$ cat config.mk
export PLATFORM = asap7
export DESIGN_NAME = cfs_edge_detect_multi
export DESIGN_NICKNAME = d
export VERILOG_FILES = /design/src/rtl/cfs_edge_detect_multi.sv
export SDC_FILE = /design/constraint.sdc
export NUM_CORES = 1
export LEC_CHECK = 0
export BUFFER_PORTS_ARGS = -buffer_cell BUFx2_ASAP7_75t_R
export CORE_AREA = 1.2 1.2 14 9.1
export CORNER = TC
export CTS_CLUSTER_SIZE = 24
export DETAILED_ROUTE_END_ITERATION = 12
export DIE_AREA = 0 0 15.2 10.3
export PLACE_DENSITY_LB_ADDON = 0.2
export REMOVE_ABC_BUFFERS = 1
export SETUP_SLACK_MARGIN = 30.0
export SYNTH_ARGS = -nofsm -noshare
export SYNTH_HDL_FRONTEND = slang
export SYNTH_SLANG_ARGS = --single-unit
$ cat constraint.sdc
# times in ps, capacitances in fF
create_clock -name clk -period 260 [get_ports clk]
set_clock_uncertainty 10 [all_clocks]
set_input_delay 39 -clock clk [delete_from_list [all_inputs] [get_ports clk]]
set_output_delay 39 -clock clk [all_outputs]
set_load 2 [all_outputs]
$ cat src/rtl/cfs_edge_detect_multi.sv
// cfs_edge_detect_multi
//   Multi-channel edge detector for asynchronous or noisy level inputs.
//   Each channel runs through an optional synchroniser and a glitch filter.
//   An edge-mode select then turns accepted level changes into one-cycle
//   detect pulses. Sticky pending/overflow flags are write-1-to-clear.
//   Masked pending flags are ORed into a single interrupt.
//
// Ports
//   clk       : clock, all logic on the rising edge
//   reset_n   : asynchronous, active-low reset
//   data      : [N_CH]   raw channel inputs
//   edge_sel  : [2*N_CH] per-channel mode, bits [2i+1:2i]
//               (00 off, 01 rising, 10 falling, 11 both)
//   filt_len  : [FILT_W] extra stable cycles before a level change is accepted
//   irq_en    : [N_CH]   per-channel interrupt mask
//   clr       : [N_CH]   write-1-to-clear for pending and overflow
//   detected  : [N_CH]   one-cycle pulse per accepted qualifying edge
//   pending   : [N_CH]   sticky edge-seen flag
//   overflow  : [N_CH]   sticky flag, edge seen while pending was already set
//   irq       : OR of pending & irq_en
module cfs_edge_detect_multi #(
  parameter int              N_CH        = 4,
  parameter int              SYNC_STAGES = 2,
  parameter int              FILT_W      = 4,
  parameter logic [N_CH-1:0] RST_VAL     = '0
) (
  input  logic                clk,
  input  logic                reset_n,
  input  logic [N_CH-1:0]     data,
  input  logic [2*N_CH-1:0]   edge_sel,
  input  logic [FILT_W-1:0]   filt_len,
  input  logic [N_CH-1:0]     irq_en,
  input  logic [N_CH-1:0]     clr,
  output logic [N_CH-1:0]     detected,
  output logic [N_CH-1:0]     pending,
  output logic [N_CH-1:0]     overflow,
  output logic                irq
);

  // Synchronised view of the inputs seen by the filter.
  logic [N_CH-1:0] s;

  // The synchroniser resets to RST_VAL so that an input already sitting at
  // its idle level does not look like an edge once reset is released.
  generate
    if (SYNC_STAGES == 0) begin : g_bypass
      assign s = data;
    end else begin : g_sync
      logic [N_CH-1:0] sync_q [SYNC_STAGES];

      always_ff @(posedge clk or negedge reset_n) begin
        if (!reset_n) begin
          for (int k = 0; k < SYNC_STAGES; k++) begin
            sync_q[k] <= RST_VAL;
          end
        end else begin
          sync_q[0] <= data;
          for (int k = 1; k < SYNC_STAGES; k++) begin
            sync_q[k] <= sync_q[k-1];
          end
        end
      end

      assign s = sync_q[SYNC_STAGES-1];
    end
  endgenerate

  // Filter state: accepted level plus a count of how long s has disagreed.
  logic [N_CH-1:0]   flt;
  logic [FILT_W-1:0] cnt [N_CH];
  logic [N_CH-1:0]   accept;
  logic [N_CH-1:0]   det_next;

  // A change is accepted once the disagreement has already lasted filt_len
  // cycles. The >= compare means a filt_len lowered mid-count accepts on the
  // next cycle instead of stalling. The counter never passes filt_len.
  always_comb begin
    accept   = '0;
    det_next = '0;
    for (int i = 0; i < N_CH; i++) begin
      accept[i]   = (s[i] != flt[i]) && (cnt[i] >= filt_len);
      det_next[i] = accept[i] &
                    ((s[i] & edge_sel[2*i]) | (~s[i] & edge_sel[2*i+1]));
    end
  end

  // Filter registers: restart the count whenever s agrees with the
  // accepted level, so short glitches leave no trace.
  always_ff @(posedge clk or negedge reset_n) begin
    if (!reset_n) begin
      flt <= RST_VAL;
      for (int i = 0; i < N_CH; i++) begin
        cnt[i] <= '0;
      end
    end else begin
      for (int i = 0; i < N_CH; i++) begin
        if (s[i] == flt[i]) begin
          cnt[i] <= '0;
        end else if (accept[i]) begin
          flt[i] <= s[i];
          cnt[i] <= '0;
        end else begin
          cnt[i] <= cnt[i] + 1'b1;
        end
      end
    end
  end

  // Detect pulse and sticky flags. A detection arriving in the same cycle
  // as its clear wins on pending, and is not counted as an overflow
  // because the clear consumed the earlier event.
  always_ff @(posedge clk or negedge reset_n) begin
    if (!reset_n) begin
      detected <= '0;
      pending  <= '0;
      overflow <= '0;
    end else begin
      detected <= det_next;
      pending  <= (pending & ~clr) | detected;
      overflow <= (overflow & ~clr) | (detected & pending & ~clr);
    end
  end

  assign irq = |(pending & irq_en);

endmodule

==> summary.md, run 1 <==
| Metric | Value |
|---|---|
| Outcome | finished, violations left |
| Failing checks | negative hold slack |
| Seq/Total Area, Yosys | between 50% and 60% |
| Row count | 28 |
| Die Wd | 15.2 um |
| Tcrit/Tclk final | 100% |
| Peak Freq | 3850 MHz |
| Worst min path class | input pin to asynchronous set/reset pin |
| Mean area per synthesized cell | around 0.16 um^2 |
| # diodes | 0 |
| Nets | 320 |
| RSZ-0062 raised after global routing | yes |
| Area of the multi-input gates | 12.3 um^2 |
| Data arrival time of the worst path | 211 ps |
| Vias | 1930 |
| Power per cell area | roughly 15000 nW/um^2 |
| Routability-driven placement congestion ratio | 0.513 |
| Top cell type by total area after synthesis | DFFASRHQNx1 |
| Synthesis-to-finish area growth | 33.5% |
| Synth top area cells | DFFASRHQNx1, AND3x1, XOR2x2 |
| Max incr delay on CP | 63 ps |
| Post-DR wirelength/cell | 1.42 um |
| Iter 0 DRT Violations | between 60 and 70 |
| Setup WS pre-CTS | 29.7 ps |
| Combinational share of power | a little under two fifths |
| Ys Warns | 1 |
| CTS Buffer Depth | 2 |
| Die area | between 150 and 200 um^2 |
| CTS H-tree lvls | 2 |
| Reg area | ~15 um^2 |
| Clock Power Share | 24.0% |
| Mapped Area | 28.8 um^2 |
| Worst path slowest cell | DFFASRHQNx1 |
| Sink Count | 40 |
| Vias in the first global route | 1735 |
| NetSw | 0.186 mW |
| Fillers | 489 |
| Net Sw Frac | 32.1% |
| HPWL Detailed | 361 um |
| Grt total ovfl | 0 |
| Min Tclk post-route | 260 ps |
| Critical Path End Type | output port |
| Crit path kind | register to output port |
| Slew headroom | between 40% and 50% |
| DRT Pass-1 Iters | 3 |
| CTS root buffer | BUFx4 |
| Gate Count Post-Synth | 178 |
| Drt total wl | around 500 um |
| Reg clk slew, reported paths | about 24 ps |
| Synth cell types | 24 |
| Worst setup SP type | register |
| Tot GR Track Use | approximately 4.1% |
| Post-route ant nets | 0 |
| Share of the synthesized area in the top cell type | 52.6% |
| Worst-Margin Slew | 184 ps |
| Setup ws final | between 0.05 and 0.06 ps |
| Hold_ws | -2.16 ps |
| CP required | 211 ps |
| Max cap viols | 0 |
| Final design instance area without fill | 38.5 um^2 |
| Final hold viol count | 3 |
| Total internal power | 0.394 mW |
| Die height | 10.3 um |
| DRC viols | 0 |
| Pin count of the biggest net entering global routing | 41 |
| Crit path max-delay family | flip-flops |
| Final Util | 39.9% |
| First-pass GRT wire length | around 800 um |
| Sequential power share | 37.7% |
| CTS tree | built |
| Post-synthesis register bit count | 40 |
| Port bufs | 38 |
| Core ar. | approximately 96 um^2 |
| Crit Path Max Fanout | 2 |
| Initial Utilization | 29.9% |
| Detail-routed via count per cell | 5.50 |
| Top Ports | 39 |
| Share of cells above drive strength 1 | approximately two fifths |
| Cell Area, Placed | between 30 and 40 um^2 |
| CP Buf/Inv Count | 2 |
| Final Setup Violations | 0 |
| VDD IR-drop max | 0.00428 V |
| Latest clock arrival within the worst-skew pair | 57 ps |
| CTS buffer count | 5 |
| Fin. max-slew vios | 0 |
| CP Cell Sequence | INVx1 -> AO22x1 -> AO221x1 -> BUFx3 |
| Pleak | around 28 nW |
state kept, by name, indices dropped and copies added, names as in the netlist:
name and flops:
cnt 16, s 4, g_sync.sync_q 4, pending 4, flt 4, overflow 4, detected 4
stage by stage:
| step | hold WS, ps | setup TNS (ps) | std cells | total power, mW |
|---|---|---|---|---|
| 2_1_floorplan | 7.84 | 0 | 215 | 0.374 |
| 3_3_place_gp | 34.4 | 0 | 310 | 0.412 |
| 3_5_place_dp | 34.5 | 0 | 310 | 0.411 |
| 4_1_cts | 0.413 | -2.50 | 337 | 0.560 |
| 5_1_grt | 0.202 | -11.3 | 351 | 0.607 |
| 6_report | -2.16 | 0 | 351 | 0.580 |
layout by cell type (no fill, tap or decap), types with 2 or more instances in the layout:
cell         count
AND2x2           7
AND3x1          22
AND4x2           2
AO21x1           4
BUFx10           2
BUFx2           54
BUFx3           18
BUFx4            5
DFFASRHQNx1     40
INVx1           24
MAJx2            4
NAND2x1          3
NOR2x1          10
OA211x2          2
OA21x2          10
OA22x2           2
OAI21x1          9
OR2x2            4
OR3x1            7
TIEHIx1         40
XNOR2x1          8
XOR2x2          12
area by class of cell:
cell class	instances	share of cell area (%)
clock buffer	8	2.84
timing repair buffer	72	14.3
sequential	40	39.4
multi-input combinational	111	31.9
tie	40	4.55
inverter	24	2.73
tap	56	4.25
worst paths after layout:
check	from	to	slack, ps	depth (start not counted)
max in group asynchronous	reset_n	s[1]	198	1
min	reset_n	pending[1]	-2	1
min in group clk	edge_sel[6]	detected[3]	4	4
max	pending[1]	irq	0.06	4
max reg2reg	cnt[6]	cnt[6]	36	4
min reg2reg	g_sync.sync_q[7]	s[3]	33	1
cells in the mapped netlist, drive strengths merged:
library cell	number
AOI21	1
INV	24
OR3	7
AND2	7
AO21	4
OA21	10
AND4	3
XNOR2	8
OAI21	9
AND3	22
NOR2	10
TIEHI	1
OA211	2
OR2	4
DFFASRHQN	40
NAND2	3
OA22	2
BUF	2
AO221	1
XOR2	12
MAJ	4
AO22	1
OR4	1
metal layers:
layer	vias to the layer above	wire, um	GRT usage, %
M6	0	0	0
M7	-	0	0
M4	20	52	2.18
M1	762	-	-
M2	1066	226	10.0
M3	82	198	6.61
M5	0	20	1.46
what timing repair did:
item                       in CTS  in global routing
pin swaps                       0                  1
setup buffers                   3                 13
gates cloned                    0                  0
hold endpoints to repair       12                  1
hold buffers                   16                  1
setup endpoints to repair       3                  6
gates resized for setup         1                  0
power by group through the flow:
stage | combinational (mW) | sequential [mW] | clock (mW)
after floorplan | 0.148 | 0.226 | 0
after global placement | 0.182 | 0.230 | 0
after detailed placement | 0.181 | 0.230 | 0
after CTS | 0.191 | 0.224 | 0.145
after global routing | 0.234 | 0.221 | 0.151
final | 0.222 | 0.218 | 0.139
kinds of logic (layout without fill, tap and decap cells):
kind of cell,Yosys count,after routing,synth area share (%)
other,1,40,0.152
buffers and inverters,26,104,4.66
flip-flops,40,40,52.6
AO/OA/AOI/OAI,30,30,11.6
adder cells (fa/ha/maj),4,4,1.82
AND/OR/NAND/NOR,57,57,17.6
XOR/XNOR,20,20,11.5
Note: power is estimated with default switching activity, not from simulation.
==> run 2, diff against run 1 <==
- ABC_AREA: not set -> 1
- CORE_AREA: 1.2 1.2 14 9.1 -> 1.2 1.2 15.6 10.1
- DIE_AREA: 0 0 15.2 10.3 -> 0 0 16.8 11.3
- HOLD_SLACK_MARGIN: not set -> 10.0
==> summary.md, run 2 <==
| Metric | Value |
|---|---|
| CTS Buffer Depth | 2 (unchanged) |
| Reg area | 15.2 um^2 (unchanged) |
| Gate Count Post-Synth | 259 (+46%) |
| HPWL Detailed | 501 um (+38%) |
| Worst-Margin Slew | 84.7 ps (-99.2 ps) |
| Reg clk slew, reported paths | 24 ps (about the same) |
| Origin of the critical flop-to-flop path | cnt[7] |
| # diodes | 0 (unchanged) |
| Final hold viol count | 0 (-3) |
| Die Wd | 16.8 um (+11%) |
| Worst R2R Setup Slack | 39 ps (+2 ps) |
| Crit Path Max Fanout | 2 (unchanged) |
| Biggest register | cnt |
| Detail-routed via count per cell | 5.38 (-2.1%) |
| Max reg flops | 16 (unchanged) |
| Worst min path class | input pin to register |
| Tot GR Track Use | 4.48% (+0.40 points) |
| Die area | 190 um^2 (+21%) |
| Mean area per synthesized cell | 0.141 um^2 (-13%) |
| Drt total wl | 654 um (+31%) |
| Vias | 2477 (+28%) |
| Slew headroom | 73.5% (+31 points) |
| Latest clock arrival within the worst-skew pair | 56 ps (about the same) |
| Share of cells above drive strength 1 | 38.4% (-3.3 points) |
| Crit path kind | register to output port |
| CP required | 211 ps (about the same) |
| Data arrival time of the worst path | 201 ps (-10 ps) |
| Core ar. | 124 um^2 (+28%) |
| Max incr delay on CP | 61 ps (-2 ps) |
| Worst setup SP type | register |
| Min Tclk post-route | 250 ps (-9.55 ps) |
| Ys flop type | DFFASRHQNx1 |
| M3 GRT Util | 7.38% (+0.77 points) |
| Max cap viols | 0 (unchanged) |
| Worst Hold Depth | 4 |
| Grt peak-use layer | M2 |
| Vias in the first global route | 2319 (+34%) |
| VDD IR-drop max | 0.00280 V (-34%) |
| R2r endpoint | detected[2] |
| Final Power | 0.637 mW (+9.9%) |
| Hold_sp | clr[0] |
| Iter 0 DRT Violations | 55 (-13%) |
| Synth cell types | 24 (unchanged) |
| Initial Utilization | 29.6% (-0.28 points) |
| Port bufs | 38 (unchanged) |
| CP Cell Sequence | INVx2 -> AO22x1 -> OR3x1 -> BUFx3 |
| Critical Path End Type | output port |
| Ys Warns | 1 (unchanged) |
| RSZ-0062 raised after global routing | yes |
| Mapped Area | 36.6 um^2 (+27%) |
| Count leader, synth | INVx1 |
| Die height | 11.3 um (+9.7%) |
| Synthesis-to-finish area growth | 30.9% |
| Sink Count | 40 (unchanged) |
| First-pass GRT wire length | 1.08 mm (+31%) |
| Hold Crit Endpoint | overflow[0] |
| Peak Freq | 3990 MHz (+3.8%) |
| Share of the synthesized area in the top cell type | 41.4% (-11 points) |
| Power per cell area | 13300 nW/um^2 (-12%) |
| Commonest cells after routing, fill and taps aside | BUFx2, INVx1, DFFASRHQNx1, TIEHIx1, NAND2x1 |
| Post-route ant nets | 0 (unchanged) |
| Area of the multi-input gates | 18.4 um^2 (+50%) |
| TNS Setup | 0 ps (unchanged) |
| DRT Pass-1 Iters | 2 (-1) |
| Final Setup Violations | 0 (unchanged) |
| Fin. max-slew vios | 0 (unchanged) |
| Worst reg2reg path depth | 6 (+2) |
| Fillers | 632 (+29%) |
| Routability-driven placement congestion ratio | 0.522 (+1.6%) |
| CTS H-tree lvls | 2 (unchanged) |
| M2 Track Usage GR | 11.6% (+1.6 points) |
| Final Util | 38.8% (-1.1 points) |
| Grt total ovfl | 0 (unchanged) |
| Pleak | 35.4 nW (+28%) |
| Worst path slowest cell | DFFASRHQNx1 |
| Top Ports | 39 (unchanged) |
| CTS buffer count | 5 (unchanged) |
| Post-synthesis register bit count | 40 (unchanged) |
| Top cell type by total area after synthesis | DFFASRHQNx1 |
| Synth top area cells | DFFASRHQNx1, NAND2x1, NOR3x1 |
| Nets | 422 (+32%) |
| Seq/Total Area, Yosys | 41.4% (-11 points) |
| Tcrit/Tclk final | 96.3% (-3.7 points) |
| Row count | 32 (+14%) |
| Most common cell after layout, fill and taps aside | BUFx2 |
| CTS root buffer | BUFx4 |
| Post-synthesis async set-or-reset flop share | 100% (unchanged) |
| M4 GRT Util | 1.88% (-0.30 points) |
| Outcome | finished clean |
| Post-DR wirelength/cell | 1.42 um (+0.21%) |
| CTS tree | built |
| DRC viols | 0 (unchanged) |
| Top cells by count, synth | INVx1, DFFASRHQNx1, NAND2x1 |
| Pin count of the biggest net entering global routing | 25 (-39%) |
[run 2: changes by cell type in the layout (fill, tap and decap cells not counted), sizes merged, moves of 8 or more]
cell	previous run	this run
INV	24	53
BUF	80	103
AOI21	1	12
NAND2	3	32
NOR3	0	16
AND3	22	8
XNOR2	8	16
[run 2: area by class of cell]
cell class / instances / share of cell area, %
multi-input cells: 160 / 38.3
flip-flops and latches: 40 / 31.6
inverters: 53 / 5.02
well taps: 64 / 3.89
repair buffers: 96 / 15.9
clock buffers: 7 / 1.64
tie cells: 40 / 3.65
[run 2: kinds of logic (layout without fill, tap and decap cells)]
kind of cell	Yosys count	in the layout	synth area share, %
buffers and inverters	58	156	8.36
other	1	40	0.119
AO/OA/AOI/OAI	41	41	12.3
XOR/XNOR	28	28	12.4
AND/OR/NAND/NOR	91	91	25.4
flip-flops	40	40	41.4
[run 2: worst max-delay path, delay by kind of cell (launching register included)]
kind	cells	cell delay [ps]
flops	1	61
compound gates	1	26
buf+inv	2	31
simple gates	1	27
[run 2: layer usage]
metal,wire [um],vias to the layer above
M1,-,1014
M2,317,1361
M3,271,72
M4,37,30
M5,27,0
M6,0,0
M7,0,-
[run 2: worst max path at each step]
stage	from	endpoint	slack [ps]
after global routing	pending[3]	irq	1
final	pending[1]	irq	10
after global placement	filt_len[3]	flt[2]	10
after detailed placement	filt_len[3]	flt[2]	9
after floorplan	cnt[7]	flt[2]	30
after CTS	pending[1]	irq	7
[run 2: power breakdown]
group	switching [mW]	leakage (nW)	internal (mW)
Sequential	0.0293	6.24	0.177
Combinational	0.162	28.2	0.154
Clock	0.0601	0.972	0.0548
Total	0.251	35.4	0.386
[run 2: through the flow]
step	area (um^2)	worst slack [ps]	hold WS [ps]	std cells
CTS	47.1	7.46	10.0	450
detailed placement	43.4	8.51	34.5	408
global route	47.9	1.46	10.1	460
finish	47.9	9.61	11.7	460
global placement	43.4	10.4	34.5	408
floorplan	37.6	30.1	7.84	293
[run 2: what timing repair did]
| action | CTS | global route |
|---|---|---|
| setup buffers | 7 | 9 |
| setup endpoints to repair | 7 | 5 |
| hold buffers | 28 | 1 |
| endpoints found under the hold margin | 32 | 1 |
| pin swaps | 1 | 3 |
| resized for setup | 4 | 1 |
